Note: the PDK is modified. The flow below ran on IHP SG13G2 with a modified .lib file, in which the cells' delays, pin capacitances and power were randomly rescaled. The results are therefore not those of the original IHP SG13G2. The other PDK files (.lef, .gds, wire RC) are unchanged.

===== src/rtl/inverse_check_2x2.sv =====
// Sequential self-check for 2x2 adjugate results: C = A*B and det(A) on one shared
// signed multiplier, then flags whether B is the true adjugate of A.
`timescale 1ns/1ps
module inverse_check_2x2 #(
    parameter  int W  = 4,
    localparam int CW = 2*W+1
) (
    input  logic                 clk,
    input  logic                 rst_n,
    input  logic                 in_valid,
    output logic                 in_ready,
    input  logic signed [W-1:0]  a11,
    input  logic signed [W-1:0]  a12,
    input  logic signed [W-1:0]  a21,
    input  logic signed [W-1:0]  a22,
    input  logic signed [W-1:0]  b11,
    input  logic signed [W-1:0]  b12,
    input  logic signed [W-1:0]  b21,
    input  logic signed [W-1:0]  b22,
    output logic                 out_valid,
    input  logic                 out_ready,
    output logic signed [CW-1:0] c11,
    output logic signed [CW-1:0] c12,
    output logic signed [CW-1:0] c21,
    output logic signed [CW-1:0] c22,
    output logic signed [CW-1:0] det,
    output logic                 is_adj,
    output logic                 singular
);

    typedef enum logic [1:0] {IDLE, MUL, DONE} state_t;

    state_t r_state, w_stateNext;

    logic signed [W-1:0]    r_a11, r_a12, r_a21, r_a22;
    logic signed [W-1:0]    r_b11, r_b12, r_b21, r_b22;
    logic [3:0]             r_step;
    logic signed [CW-1:0]   r_acc;
    logic signed [CW-1:0]   r_w11, r_w12, r_w21, r_w22;
    logic signed [CW-1:0]   r_c11, r_c12, r_c21, r_c22, r_det;
    logic                   r_isAdj, r_singular;

    logic signed [W-1:0]    w_opX, w_opY;
    logic signed [2*W-1:0]  w_prod;
    logic signed [CW-1:0]   w_prodExt;
    logic signed [CW-1:0]   w_sum;
    logic                   w_singular, w_isAdj;

    always_ff @(posedge clk) begin
        if (!rst_n) begin
            r_state <= IDLE;
        end else begin
            r_state <= w_stateNext;
        end
    end

    always_comb begin
        w_stateNext = r_state;
        case (r_state)
            IDLE:    if (in_valid)          w_stateNext = MUL;
            MUL:     if (r_step == 4'd9)    w_stateNext = DONE;
            DONE:    if (out_ready)         w_stateNext = IDLE;
            default:                        w_stateNext = IDLE;
        endcase
    end

    always_comb begin
        in_ready  = (r_state == IDLE);
        out_valid = (r_state == DONE);
    end

    // Operand schedule: pairs of products per C entry, then the two det terms.
    always_comb begin
        w_opX = '0;
        w_opY = '0;
        case (r_step)
            4'd0: begin w_opX = r_a11; w_opY = r_b11; end
            4'd1: begin w_opX = r_a12; w_opY = r_b21; end
            4'd2: begin w_opX = r_a11; w_opY = r_b12; end
            4'd3: begin w_opX = r_a12; w_opY = r_b22; end
            4'd4: begin w_opX = r_a21; w_opY = r_b11; end
            4'd5: begin w_opX = r_a22; w_opY = r_b21; end
            4'd6: begin w_opX = r_a21; w_opY = r_b12; end
            4'd7: begin w_opX = r_a22; w_opY = r_b22; end
            4'd8: begin w_opX = r_a11; w_opY = r_a22; end
            4'd9: begin w_opX = r_a12; w_opY = r_a21; end
            default: begin w_opX = '0; w_opY = '0; end
        endcase
    end

    assign w_prod    = (2*W)'(w_opX) * (2*W)'(w_opY);
    assign w_prodExt = CW'(w_prod);
    assign w_sum     = (r_step == 4'd9) ? (r_acc - w_prodExt) : (r_acc + w_prodExt);

    // Flags use the finished C entries and the det being written this cycle.
    assign w_singular = (w_sum == '0);
    assign w_isAdj    = !w_singular && (r_w12 == '0) && (r_w21 == '0)
                        && (r_w11 == w_sum) && (r_w22 == w_sum);

    always_ff @(posedge clk) begin
        if (!rst_n) begin
            r_a11 <= '0; r_a12 <= '0; r_a21 <= '0; r_a22 <= '0;
            r_b11 <= '0; r_b12 <= '0; r_b21 <= '0; r_b22 <= '0;
            r_step     <= '0;
            r_acc      <= '0;
            r_w11      <= '0; r_w12 <= '0; r_w21 <= '0; r_w22 <= '0;
            r_c11      <= '0; r_c12 <= '0; r_c21 <= '0; r_c22 <= '0;
            r_det      <= '0;
            r_isAdj    <= 1'b0;
            r_singular <= 1'b0;
        end else begin
            case (r_state)
                IDLE: begin
                    if (in_valid) begin
                        r_a11 <= a11; r_a12 <= a12; r_a21 <= a21; r_a22 <= a22;
                        r_b11 <= b11; r_b12 <= b12; r_b21 <= b21; r_b22 <= b22;
                        r_acc  <= '0;
                        r_step <= '0;
                    end
                end
                MUL: begin
                    if (!r_step[0]) begin
                        r_acc <= w_prodExt;
                    end else begin
                        case (r_step)
                            4'd1: r_w11 <= w_sum;
                            4'd3: r_w12 <= w_sum;
                            4'd5: r_w21 <= w_sum;
                            4'd7: r_w22 <= w_sum;
                            4'd9: begin
                                r_c11      <= r_w11;
                                r_c12      <= r_w12;
                                r_c21      <= r_w21;
                                r_c22      <= r_w22;
                                r_det      <= w_sum;
                                r_isAdj    <= w_isAdj;
                                r_singular <= w_singular;
                            end
                            default: ;
                        endcase
                    end
                    r_step <= (r_step == 4'd9) ? 4'd0 : r_step + 4'd1;
                end
                default: ;
            endcase
        end
    end

    assign c11      = r_c11;
    assign c12      = r_c12;
    assign c21      = r_c21;
    assign c22      = r_c22;
    assign det      = r_det;
    assign is_adj   = r_isAdj;
    assign singular = r_singular;

endmodule

===== config.mk =====
export PLATFORM = ihp-sg13g2
export DESIGN_NAME = inverse_check_2x2
export DESIGN_NICKNAME = d
export VERILOG_FILES = /design/src/rtl/inverse_check_2x2.sv
export SDC_FILE = /design/constraint.sdc
export NUM_CORES = 1
export LEC_CHECK = 0
export CAP_MARGIN = 20
export CORE_AREA = 25 25 182 185
export DETAILED_ROUTE_END_ITERATION = 8
export DIE_AREA = 0 0 207 210
export DONT_BUFFER_PORTS = 1
export LIB_FILES = /design/modified/sg13g2_stdcell_typ_1p20V_25C.lib
export PLACE_DENSITY_LB_ADDON = 0.08
export SYNTH_ARGS = -nofsm -noshare
export SYNTH_HDL_FRONTEND = slang
export SYNTH_SLANG_ARGS = --single-unit

===== constraint.sdc =====
create_clock -name clk -period 11.2 [get_ports clk]
set_clock_uncertainty 0.15 [all_clocks]
set_input_delay 1.68 -clock clk [delete_from_list [all_inputs] [get_ports clk]]
set_output_delay 1.68 -clock clk [all_outputs]
set_load 0.1 [all_outputs]

===== ihp-sg13g2_excerpts/config.mk =====
# Some lines of ihp-sg13g2/config.mk
# The design's config.mk overrides what is set with ?=.
export DONT_USE_CELLS += \
sg13g2_lgcp_1 \
sg13g2_sighold \
sg13g2_slgcp_1 \
sg13g2_dfrbp_2
export IO_PLACER_V ?= Metal2
export IO_PLACER_H ?= Metal3
export CORE_MARGIN ?= 17.5
export PLACE_DENSITY ?= 0.65
export MIN_ROUTING_LAYER    ?= Metal2
export MAX_ROUTING_LAYER    ?= Metal5

===== ihp-sg13g2_excerpts/tech.lef =====
# Some lines of ihp-sg13g2/lef/sg13g2_tech.lef
LAYER Metal2
  TYPE ROUTING ;
  DIRECTION VERTICAL ;
  PITCH 0.48 ;
  WIDTH 0.20 ;
END Metal2
LAYER Metal3
  TYPE ROUTING ;
  DIRECTION HORIZONTAL ;
  PITCH 0.42 ;
  WIDTH 0.20 ;
END Metal3
LAYER Metal4
  TYPE ROUTING ;
  DIRECTION VERTICAL ;
  PITCH 0.48 ;
  WIDTH 0.20 ;
END Metal4
LAYER Metal5
  TYPE ROUTING ;
  DIRECTION HORIZONTAL ;
  PITCH 0.42 ;
  WIDTH 0.20 ;
END Metal5
# Some lines of ihp-sg13g2/lef/sg13g2_stdcell.lef
SITE CoreSite
  CLASS CORE ;
  SIZE 0.48 BY 3.78 ;
END CoreSite

===== ihp-sg13g2_excerpts/setRC.tcl =====
# Some lines of ihp-sg13g2/setRC.tcl
# Resistance in kohm and capacitance in pF, per um of wire. Final timing uses extracted values instead.
set_layer_rc -layer Metal2 -resistance 2.53519E-03 -capacitance 1.69121E-04
set_layer_rc -layer Metal3 -resistance 1.54329E-03 -capacitance 1.82832E-04
set_layer_rc -layer Metal4 -resistance 6.31424E-04 -capacitance 1.66454E-04
set_layer_rc -layer Metal5 -resistance 6.84051E-04 -capacitance 8.57431E-05
set_wire_rc -signal -resistance 2.07259E-03 -capacitance 1.73072E-04
set_wire_rc -clock -resistance 2.48603E-03 -capacitance 1.44812E-04

===== ihp-sg13g2_excerpts/modified/cells.lib =====
/* Modified .lib (not the original IHP SG13G2 values) */
/* Excerpt of the modified library that the flow read. It holds, for a selection of cell families,
   the type with the most instances after synthesis. It also covers part of the worst setup path
   after layout. Some of that path's arcs have their delay table, with only the index points near
   the path's slews and loads. Of an arc's conditions, only those that set its delay on the path are
   kept. The other tables are samples, cut to their first index points. Other cells, attributes and
   tables are omitted. */
/* /design/modified/sg13g2_stdcell_typ_1p20V_25C.lib (modified) */
library (sg13g2_stdcell_typ_1p20V_25C) {
  delay_model : table_lookup;
  capacitive_load_unit (1,pf);
  leakage_power_unit : "1pW";
  time_unit : "1ns";
  voltage_unit : "1V";
  nom_voltage : 1.2;
  power_lut_template (POWER_7x7ds1) {
    variable_1 : input_transition_time;
    variable_2 : total_output_net_capacitance;
  }
  lu_table_template (TIMING_DELAY_7x7ds1) {
    variable_1 : input_net_transition;
    variable_2 : total_output_net_capacitance;
  }
  power_lut_template (passive_POWER_7x1ds1) {
    variable_1 : input_transition_time;
  }
  cell (sg13g2_a21oi_1) {
    area : 9.072;
    cell_leakage_power : 60.6728;
    pin (Y) {
      direction : "output";
      function : "!((A1*A2)+B1)";
      internal_power () {
        related_pin : "B1";
        rise_power (POWER_7x7ds1) {
          index_1 ("0.0186, 0.0966, 0.174");
          index_2 ("0.001, 0.0234");
          values ( \
            "0.00123468, 0.00148102", \
            "0.00120195, 0.00134401", \
            "0.00128673, 0.00130186" \
          );
        }
      }
    }
    pin (A1) {
      direction : "input";
      capacitance : 0.00220016;
    }
    pin (A2) {
      direction : "input";
      capacitance : 0.00222613;
    }
    pin (B1) {
      direction : "input";
      capacitance : 0.00210115;
    }
  }
  cell (sg13g2_a22oi_1) {
    area : 10.8486;
    pin (Y) {
      direction : "output";
      function : "!((A1*A2)+(B1*B2))";
      timing () {
        related_pin : "A1";
        timing_sense : negative_unate;
        timing_type : combinational;
        when : "(A2 * B1)";
        cell_fall (TIMING_DELAY_7x7ds1) {
          index_1 ("0.3294, 0.6408");
          index_2 ("0.001, 0.0234");
          values ( \
            "0.183991, 0.409861", \
            "0.242928, 0.541497" \
          );
        }
      }
    }
    pin (A1) {
      direction : "input";
      capacitance : 0.00226564;
    }
    pin (A2) {
      direction : "input";
      capacitance : 0.00225985;
    }
    pin (B1) {
      direction : "input";
      capacitance : 0.00221765;
    }
    pin (B2) {
      direction : "input";
      capacitance : 0.00220123;
    }
  }
  cell (sg13g2_and2_1) {
    area : 9.072;
    cell_leakage_power : 114.216;
    pin (X) {
      direction : "output";
      function : "(A*B)";
    }
    pin (A) {
      direction : "input";
      capacitance : 0.00272054;
    }
    pin (B) {
      direction : "input";
      capacitance : 0.00271365;
    }
  }
  cell (sg13g2_and4_1) {
    area : 14.5152;
    pin (X) {
      direction : "output";
      function : "(A*B*C*D)";
      timing () {
        related_pin : "A";
        timing_sense : positive_unate;
        timing_type : combinational;
        cell_fall (TIMING_DELAY_7x7ds1) {
          index_1 ("0.0186, 0.0966, 0.174");
          index_2 ("0.001, 0.0234");
          values ( \
            "0.0959534, 0.182006", \
            "0.149918, 0.237932", \
            "0.18425, 0.27511" \
          );
        }
      }
    }
    pin (A) {
      direction : "input";
      capacitance : 0.00253565;
    }
    pin (B) {
      direction : "input";
      capacitance : 0.0026705;
    }
    pin (C) {
      direction : "input";
      capacitance : 0.00266557;
    }
    pin (D) {
      direction : "input";
      capacitance : 0.00267409;
    }
  }
  cell (sg13g2_buf_1) {
    area : 7.2576;
    cell_leakage_power : 70.6029;
    pin (X) {
      direction : "output";
      function : "A";
      timing () {
        related_pin : "A";
        timing_sense : positive_unate;
        timing_type : combinational;
        cell_rise (TIMING_DELAY_7x7ds1) {
          index_1 ("0.0186, 0.0966, 0.174, 0.3294, 0.6408");
          index_2 ("0.0234, 0.039");
          values ( \
            "0.147603, 0.20338", \
            "0.191012, 0.24688", \
            "0.218597, 0.274359", \
            "0.259461, 0.315118", \
            "0.31873, 0.37391" \
          );
        }
      }
    }
    pin (A) {
      direction : "input";
      capacitance : 0.00172018;
    }
  }
  cell (sg13g2_dfrbpq_1) {
    area : 48.9888;
    cell_leakage_power : 423.728;
    pin (Q) {
      direction : "output";
      function : "IQ";
      timing () {
        related_pin : "CLK";
        timing_sense : non_unate;
        timing_type : rising_edge;
        cell_rise (TIMING_DELAY_7x7ds1) {
          index_1 ("0.0186, 0.0966");
          index_2 ("0.001, 0.0234, 0.039");
          values ( \
            "0.154749, 0.21934, 0.262223", \
            "0.191944, 0.257105, 0.300103" \
          );
        }
      }
    }
    pin (CLK) {
      direction : "input";
      capacitance : 0.00235423;
      internal_power () {
        rise_power (passive_POWER_7x1ds1) {
          index_1 ("0.0186, 0.0966");
          values ( \
            "0.00607574, 0.00586328" \
          );
        }
      }
    }
    pin (D) {
      direction : "input";
      capacitance : 0.00120668;
    }
    pin (RESET_B) {
      direction : "input";
      capacitance : 0.00432366;
    }
    ff (IQ,IQN) {
      clear : "RESET_B'";
      clocked_on : "CLK";
      next_state : "D";
    }
  }
  cell (sg13g2_inv_1) {
    area : 5.4432;
    cell_leakage_power : 32.7617;
    pin (Y) {
      direction : "output";
      function : "!(A)";
      timing () {
        related_pin : "A";
        timing_sense : negative_unate;
        timing_type : combinational;
        cell_fall (TIMING_DELAY_7x7ds1) {
          index_1 ("0.3294, 0.6408, 1.263");
          index_2 ("0.001, 0.0234");
          values ( \
            "0.0575713, 0.182556", \
            "0.0743097, 0.250283", \
            "0.096228, 0.344191" \
          );
        }
      }
    }
    pin (A) {
      direction : "input";
      capacitance : 0.00212191;
    }
  }
  cell (sg13g2_mux2_1) {
    area : 18.144;
    cell_leakage_power : 130.56;
    pin (X) {
      direction : "output";
      function : "(!S*A0)+(S*A1)";
      timing () {
        related_pin : "S";
        timing_sense : positive_unate;
        timing_type : combinational;
        when : "(!A0 * A1)";
        cell_fall (TIMING_DELAY_7x7ds1) {
          index_1 ("0.0966, 0.174, 0.3294");
          index_2 ("0.001, 0.0234, 0.039");
          values ( \
            "0.124848, 0.184338, 0.217147", \
            "0.144619, 0.20532, 0.238315", \
            "0.174979, 0.238722, 0.271907" \
          );
        }
      }
      internal_power () {
        related_pin : "S";
        rise_power (POWER_7x7ds1) {
          index_1 ("0.0186, 0.0966, 0.174");
          index_2 ("0.001, 0.0234, 0.039");
          values ( \
            "0.00771525, 0.00803876, 0.00806214", \
            "0.00763762, 0.00794472, 0.00799436", \
            "0.0076111, 0.00785802, 0.00791038" \
          );
        }
      }
    }
    pin (A0) {
      direction : "input";
      capacitance : 0.00255811;
    }
    pin (A1) {
      direction : "input";
      capacitance : 0.00265384;
    }
    pin (S) {
      direction : "input";
      capacitance : 0.00464629;
    }
  }
  cell (sg13g2_nand2_1) {
    area : 7.2576;
    cell_leakage_power : 69.0588;
    pin (Y) {
      direction : "output";
      function : "!(A*B)";
      timing () {
        related_pin : "A";
        timing_sense : negative_unate;
        timing_type : combinational;
        cell_rise (TIMING_DELAY_7x7ds1) {
          index_1 ("0.0186, 0.0966");
          index_2 ("0.001, 0.0234");
          values ( \
            "0.0197647, 0.0755685", \
            "0.0380239, 0.112676" \
          );
        }
      }
    }
    pin (A) {
      direction : "input";
      capacitance : 0.00216445;
    }
    pin (B) {
      direction : "input";
      capacitance : 0.00223359;
    }
  }
  cell (sg13g2_nor2_1) {
    area : 7.2576;
    cell_leakage_power : 42.291;
    pin (Y) {
      direction : "output";
      function : "!(A+B)";
      timing () {
        related_pin : "A";
        timing_sense : negative_unate;
        timing_type : combinational;
        cell_fall (TIMING_DELAY_7x7ds1) {
          index_1 ("0.0966, 0.174, 0.3294");
          index_2 ("0.001, 0.0234, 0.039");
          values ( \
            "0.0771551, 0.18487, 0.240636", \
            "0.0997694, 0.237967, 0.303077", \
            "0.130036, 0.318075, 0.400984" \
          );
        }
      }
    }
    pin (A) {
      direction : "input";
      capacitance : 0.00231092;
    }
    pin (B) {
      direction : "input";
      capacitance : 0.00221849;
    }
  }
  cell (sg13g2_o21ai_1) {
    area : 9.072;
    cell_leakage_power : 98.7792;
    pin (Y) {
      direction : "output";
      function : "!((A1+A2)*B1)";
      timing () {
        related_pin : "A1";
        timing_sense : negative_unate;
        timing_type : combinational;
        cell_rise (TIMING_DELAY_7x7ds1) {
          index_1 ("0.174, 0.3294");
          index_2 ("0.001, 0.0234");
          values ( \
            "0.169687, 0.42281", \
            "0.208868, 0.498436" \
          );
        }
      }
    }
    pin (A1) {
      direction : "input";
      capacitance : 0.00266352;
    }
    pin (A2) {
      direction : "input";
      capacitance : 0.00263907;
    }
    pin (B1) {
      direction : "input";
      capacitance : 0.00253561;
    }
  }
  cell (sg13g2_or3_1) {
    area : 12.7008;
    cell_leakage_power : 113.388;
    pin (X) {
      direction : "output";
      function : "(A+B+C)";
      timing () {
        related_pin : "A";
        timing_sense : positive_unate;
        timing_type : combinational;
        cell_fall (TIMING_DELAY_7x7ds1) {
          index_1 ("0.174, 0.3294, 0.6408");
          index_2 ("0.001, 0.0234");
          values ( \
            "0.255723, 0.364806", \
            "0.295469, 0.409163", \
            "0.349306, 0.472106" \
          );
        }
      }
    }
    pin (A) {
      direction : "input";
      capacitance : 0.00272394;
    }
    pin (B) {
      direction : "input";
      capacitance : 0.00265401;
    }
    pin (C) {
      direction : "input";
      capacitance : 0.00252323;
    }
  }
  cell (sg13g2_tiehi) {
    area : 7.2576;
    cell_leakage_power : 32.517;
    pin (L_HI) {
      direction : "output";
      function : "1";
    }
  }
  cell (sg13g2_xnor2_1) {
    area : 14.5152;
    cell_leakage_power : 130.494;
    pin (Y) {
      direction : "output";
      function : "!(A^B)";
      timing () {
        related_pin : "A";
        timing_sense : positive_unate;
        timing_type : combinational;
        when : "B";
        cell_fall (TIMING_DELAY_7x7ds1) {
          index_1 ("0.0966, 0.174");
          index_2 ("0.001, 0.0234, 0.039");
          values ( \
            "0.0939259, 0.179251, 0.235946", \
            "0.114553, 0.200299, 0.256932" \
          );
        }
      }
    }
    pin (A) {
      direction : "input";
      capacitance : 0.0047223;
    }
    pin (B) {
      direction : "input";
      capacitance : 0.00427418;
    }
  }
}

Results with the modified .lib:
Use of the excerpt's cells after synthesis
{"cell_type": "dfrbpq_1", "n": 129, "area_um2": 6319.6}
{"cell_type": "nand2_1", "n": 101, "area_um2": 733.0}
{"cell_type": "a21oi_1", "n": 96, "area_um2": 870.9}
{"cell_type": "nor2_1", "n": 89, "area_um2": 645.9}
{"cell_type": "buf_1", "n": 68, "area_um2": 493.5}
{"cell_type": "and2_1", "n": 55, "area_um2": 499.0}
{"cell_type": "mux2_1", "n": 53, "area_um2": 961.6}
{"cell_type": "o21ai_1", "n": 45, "area_um2": 408.2}
{"cell_type": "xnor2_1", "n": 25, "area_um2": 362.9}
{"cell_type": "a22oi_1", "n": 24, "area_um2": 260.4}
{"cell_type": "inv_1", "n": 17, "area_um2": 92.5}
{"cell_type": "or3_1", "n": 9, "area_um2": 114.3}
{"cell_type": "and4_1", "n": 5, "area_um2": 72.6}
{"cell_type": "tiehi", "n": 1, "area_um2": 7.3}
{"cell_type": "types not in the excerpt (23)", "n": 231, "area_um2": 2583.7}
{"cell_type": "all cells", "n": 948, "area_um2": 14425.4}

Worst setup path after layout, arc by arc
Loads are pin plus wire capacitance. Wire resistance can move a delay away from a plain table lookup.
{"block": "layout_launch", "path_type": "flip-flop to flip-flop", "launch_clock_arrival_ns": 0.4460}
{"cell_type": "dfrbpq_1", "pins": "CLK -> Q", "edge_in_out": "rise -> rise", "input_wire_delay_ns": 0.0000, "input_transition_ns": 0.0310, "fanout": 8, "load_pF": 0.0251, "arc_delay_ns": 0.2299, "t_out_ns": 0.6759}
{"cell_type": "buf_1", "pins": "A -> X", "edge_in_out": "rise -> rise", "input_wire_delay_ns": 0.0001, "input_transition_ns": 0.1066, "fanout": 8, "load_pF": 0.0322, "arc_delay_ns": 0.2257, "t_out_ns": 0.9018}
{"cell_type": "buf_1", "pins": "A -> X", "edge_in_out": "rise -> rise", "input_wire_delay_ns": 0.0002, "input_transition_ns": 0.1752, "fanout": 7, "load_pF": 0.0368, "arc_delay_ns": 0.2666, "t_out_ns": 1.1687}
{"cell_type": "nor2_1", "pins": "A -> Y", "edge_in_out": "rise -> fall", "input_wire_delay_ns": 0.0002, "input_transition_ns": 0.1993, "fanout": 3, "load_pF": 0.0100, "arc_delay_ns": 0.1638, "t_out_ns": 1.3326}
{"cell_type": "a221oi_1", "pins": "B2 -> Y", "edge_in_out": "fall -> rise", "input_wire_delay_ns": 0.0001, "input_transition_ns": 0.1094, "fanout": 7, "load_pF": 0.0331, "arc_delay_ns": 0.6281, "t_out_ns": 1.9608}
{"cell_type": "inv_1", "pins": "A -> Y", "edge_in_out": "rise -> fall", "input_wire_delay_ns": 0.0008, "input_transition_ns": 0.6804, "fanout": 2, "load_pF": 0.0082, "arc_delay_ns": 0.1335, "t_out_ns": 2.0951}
{"cell_type": "xnor2_1", "pins": "A -> Y", "edge_in_out": "fall -> fall", "input_wire_delay_ns": 0.0001, "input_transition_ns": 0.1094, "fanout": 1, "load_pF": 0.0033, "arc_delay_ns": 0.1061, "t_out_ns": 2.2013}
{"cell_type": "o21ai_1", "pins": "A2 -> Y", "edge_in_out": "fall -> rise", "input_wire_delay_ns": 0.0000, "input_transition_ns": 0.0542, "fanout": 6, "load_pF": 0.0259, "arc_delay_ns": 0.3722, "t_out_ns": 2.5735}
{"cell_type": "a22oi_1", "pins": "A1 -> Y", "edge_in_out": "rise -> fall", "input_wire_delay_ns": 0.0004, "input_transition_ns": 0.4239, "fanout": 4, "load_pF": 0.0156, "arc_delay_ns": 0.3634, "t_out_ns": 2.9373}
{"cell_type": "o21ai_1", "pins": "A1 -> Y", "edge_in_out": "fall -> rise", "input_wire_delay_ns": 0.0001, "input_transition_ns": 0.2659, "fanout": 6, "load_pF": 0.0218, "arc_delay_ns": 0.4481, "t_out_ns": 3.3855}
{"cell_type": "and3_1", "pins": "C -> X", "edge_in_out": "rise -> rise", "input_wire_delay_ns": 0.0002, "input_transition_ns": 0.3894, "fanout": 1, "load_pF": 0.0028, "arc_delay_ns": 0.3018, "t_out_ns": 3.6875}
{"cell_type": "a22oi_1", "pins": "A2 -> Y", "edge_in_out": "rise -> fall", "input_wire_delay_ns": 0.0000, "input_transition_ns": 0.0570, "fanout": 2, "load_pF": 0.0081, "arc_delay_ns": 0.1388, "t_out_ns": 3.8263}
{"cell_type": "and4_1", "pins": "A -> X", "edge_in_out": "fall -> fall", "input_wire_delay_ns": 0.0000, "input_transition_ns": 0.1660, "fanout": 2, "load_pF": 0.0080, "arc_delay_ns": 0.2092, "t_out_ns": 4.0355}
{"cell_type": "a221oi_1", "pins": "A2 -> Y", "edge_in_out": "fall -> rise", "input_wire_delay_ns": 0.0000, "input_transition_ns": 0.0600, "fanout": 6, "load_pF": 0.0258, "arc_delay_ns": 0.5231, "t_out_ns": 4.5587}
{"cell_type": "a221oi_1", "pins": "A2 -> Y", "edge_in_out": "rise -> fall", "input_wire_delay_ns": 0.0002, "input_transition_ns": 0.5495, "fanout": 2, "load_pF": 0.0078, "arc_delay_ns": 0.3425, "t_out_ns": 4.9013}
{"cell_type": "or3_1", "pins": "A -> X", "edge_in_out": "fall -> fall", "input_wire_delay_ns": 0.0001, "input_transition_ns": 0.2340, "fanout": 3, "load_pF": 0.0150, "arc_delay_ns": 0.3404, "t_out_ns": 5.2417}
{"cell_type": "mux2_1", "pins": "S -> X", "edge_in_out": "fall -> fall", "input_wire_delay_ns": 0.0001, "input_transition_ns": 0.1036, "fanout": 1, "load_pF": 0.0037, "arc_delay_ns": 0.1339, "t_out_ns": 5.3757}
{"cell_type": "or4_1", "pins": "A -> X", "edge_in_out": "fall -> fall", "input_wire_delay_ns": 0.0000, "input_transition_ns": 0.0334, "fanout": 1, "load_pF": 0.0047, "arc_delay_ns": 0.2942, "t_out_ns": 5.6699}
{"cell_type": "a22oi_1", "pins": "B1 -> Y", "edge_in_out": "fall -> rise", "input_wire_delay_ns": 0.0001, "input_transition_ns": 0.0664, "fanout": 1, "load_pF": 0.0021, "arc_delay_ns": 0.1212, "t_out_ns": 5.7911}
{"block": "layout_path_end", "t_arrival_ns": 5.7912, "required_ns": 11.3556, "path_slack_ns": 5.5644}

Results with the modified .lib:
==> results.md <==
* CTS clk-pin slew, worst paths at 30 ps
* Max Transition Viols Final at 0
* Sequential share of power at 37.4%
* FF+latch count, synth at 129
* Sequential area share after synthesis at 43.81%
* Core Util, Final at 68.20%
* CP Data Required Time at 11360 ps
* Die Wd at 207 um
* RSZ-0062 raised after global routing: no
* DRT antenna net count at 0
* Inserted Diodes at 0
* Dominant cell by count in the synthesized netlist: dfrbpq_1
* Bufs on Longest Clock Path at 3
* Vias in the first global route at 6893
* Cell chain of the critical path: buf_1, buf_1, nor2_1, a221oi_1, inv_1, xnor2_1, o21ai_1, a22oi_1, o21ai_1, and3_1, a22oi_1, and4_1, a221oi_1, a221oi_1, or3_1, mux2_1, or4_1, a22oi_1
* Tightest Hold Check Type: flip-flop to flip-flop
* DRT Wirelength at 27.84 mm
* Std-Cell Rows at 41
* Dpl cell area at 15030 um^2
* Drt drc at 0
* Worst Path Arrival at 5790 ps
* Non-filler cells, final at 1102
* Static Leak at 352.7 nW
* Detailed-route via count at 6736
* Psw at 0.2265 mW
* Combinational power share at 11.4%
* Die area at 43470 um^2
* Relative slew slack at 44.47%
* Status: finished, violations left
* Clock Power Share at 51.2%
* Syn. warnings at 1
* Worst Tran Pin Value at 1392 ps
* Core box area at 24250 um^2
* Avg Synthesized Cell Area at 15.22 um^2
* Initial antenna violation count at 0
* Placed Cells at 1052
* Skew-Pair Late Insertion Delay at 450 ps
* Max-fanout violation count at 1
* Share of cells above drive strength 1 at 5.354%
* F_max at 177.4 MHz
* GRT Total Usage at 8.702%
* Io pins at 85
* Cells after Synth at 948
* Clk sink count at 129
* Failing checks: max-fanout violations
* Final Cell Area at 16540 um^2
* Crit. End Element: flip-flop
* P_int at 0.7183 mW
* CTS resizes at 0
* Final worst setup slack at 5564 ps
* Fin crit share at 50.32%
* GR Overflow Total at 0
* DR pass1 iterations at 5
* Final hold vios at 0
* Crit Path Category: flip-flop to flip-flop
* Num CTS Buffers at 49
* Initial Util at 59.49%
* Setup violations, final at 0
* Die height at 210 um
* Drt wl/cell at 25.26 um
* Top area cells in the synthesized netlist: dfrbpq_1 (44%), mux2_1 (6.7%), a21oi_1 (6.0%)
* Cell area after synthesis at 14430 um^2
* Cell taking the most area after synthesis: dfrbpq_1
* Largest net degree at the start of global routing at 44
* H-tree levels at 5
* Fin nets at 1139
* Slowest CP cell: a221oi_1
* Most used flip-flop cell after synthesis: dfrbpq_1
* Root buf cell: buf_8
* Pre-CTS setup slack at 5658 ps
* Tap Cells at 0
* Max-cap violation count at 0
* Commonest cells post-synth: dfrbpq_1 (129), nand2_1 (101), a21oi_1 (96), nor2_1 (89), buf_1 (68)
* I/O Buffers at 0
* First-pass GRT wire length at 44.68 mm
* Netlist cell types at 37
* Area Overhead vs Synth at 14.65%
* Switching share of power at 23.96%
* DP HPWL at 21.35 mm
* CTS tree: done
* CP max FO at 8
* Final TNS setup at 0 ps
* Share of the synthesized area in the top cell type at 43.81%
* Pwr dens at 57.14 nW/um^2
* Post-CTS setup repair buffer count at 0
* RD Place Congestion at 0.5169
* Critical Path Max Stage Delay at 630 ps
* VDD IR-drop max at 1.426 mV
* Final min period at 5636 ps
* Via/cell ratio at 6.113
* CP startpoint kind: flip-flop
* Iter 0 DRT Violations at 400
* Hold-fix buffers at CTS at 0
per-layer routing:
layer / global-route usage, % / vias up / wire length (um)
Metal1: - / 3548 / -
Metal2: 20.71 / 3058 / 14370
Metal3: 14.59 / 126 / 12850
Metal4: 0.05977 / 4 / 602
Metal5: 0 / - / 18
placed cells by master, fill, tap and decap left out, types with 45 or more instances in the layout:
master and instances:
dfrbpq_1 129, tiehi 129, nand2_1 101, a21oi_1 96, nor2_1 89, buf_1 68
nand3_1 62, and2_1 55, mux2_1 53, o21ai_1 45
registers in the layout, indices dropped and copies added, names as in the netlist, 8 cells and up:
signal	cells
c11	9
c12	9
c21	9
c22	9
det	9
r_w11	9
r_w12	9
r_w21	9
r_w22	9
r_acc	8
metrics by stage:
step | hold slack, ps | total power, mW
finish | 168.5 | 0.9451
global route | 187.2 | 0.9877
CTS | 163.0 | 0.9475
detailed placement | 155.3 | 0.4627
global placement | 148.8 | 0.4612
floorplan | 135.4 | 0.4341
area by class of cell:
| cell class | count | area [um^2] |
|---|---|---|
| Fill cell | 1159 | 7711 |
| Multi-Input combinational cell | 709 | 7189 |
| Sequential cell | 129 | 6320 |
| Clock buffer | 49 | 1504 |
| Tie cell | 129 | 936.2 |
| Timing Repair Buffer | 68 | 493.5 |
| Inverter | 17 | 92.53 |
| Clock inverter | 1 | 5.443 |
power by group through the flow:
stage	logic, mW	clock network, mW	registers, mW
CTS	0.107	0.487	0.353
detailed placement	0.106	0	0.357
floorplan	0.0799	0	0.354
global placement	0.105	0	0.357
global route	0.125	0.508	0.354
finish	0.108	0.484	0.353
logic make-up after synthesis:
kind of cell / synth area share, %
simple gates: 25.75
compound gates: 14.03
flops: 43.81
buf+inv: 6.314
mux: 6.930
xor+xnor: 3.119
other cells: 0.05031
critical path: cells and delay by family (launching register included):
family / cells / cell delay, ps
AO/OA/AOI/OAI: 8 / 2930
AND/OR/NAND/NOR: 5 / 1300
buffers and inverters: 3 / 630
flip-flops: 1 / 230
multiplexers: 1 / 130
XOR/XNOR: 1 / 110
final timing paths:
check | startpoint | endpoint | slack [ps] | cells after the start
max reg2reg | r_step[0] | is_adj | 5560 | 18
min | r_a11[3] | r_a11[3] | 170 | 2
min reg2reg | r_a11[3] | r_a11[3] | 170 | 2
max | r_step[0] | is_adj | 5560 | 18
(Power assumes the default switching activity.)
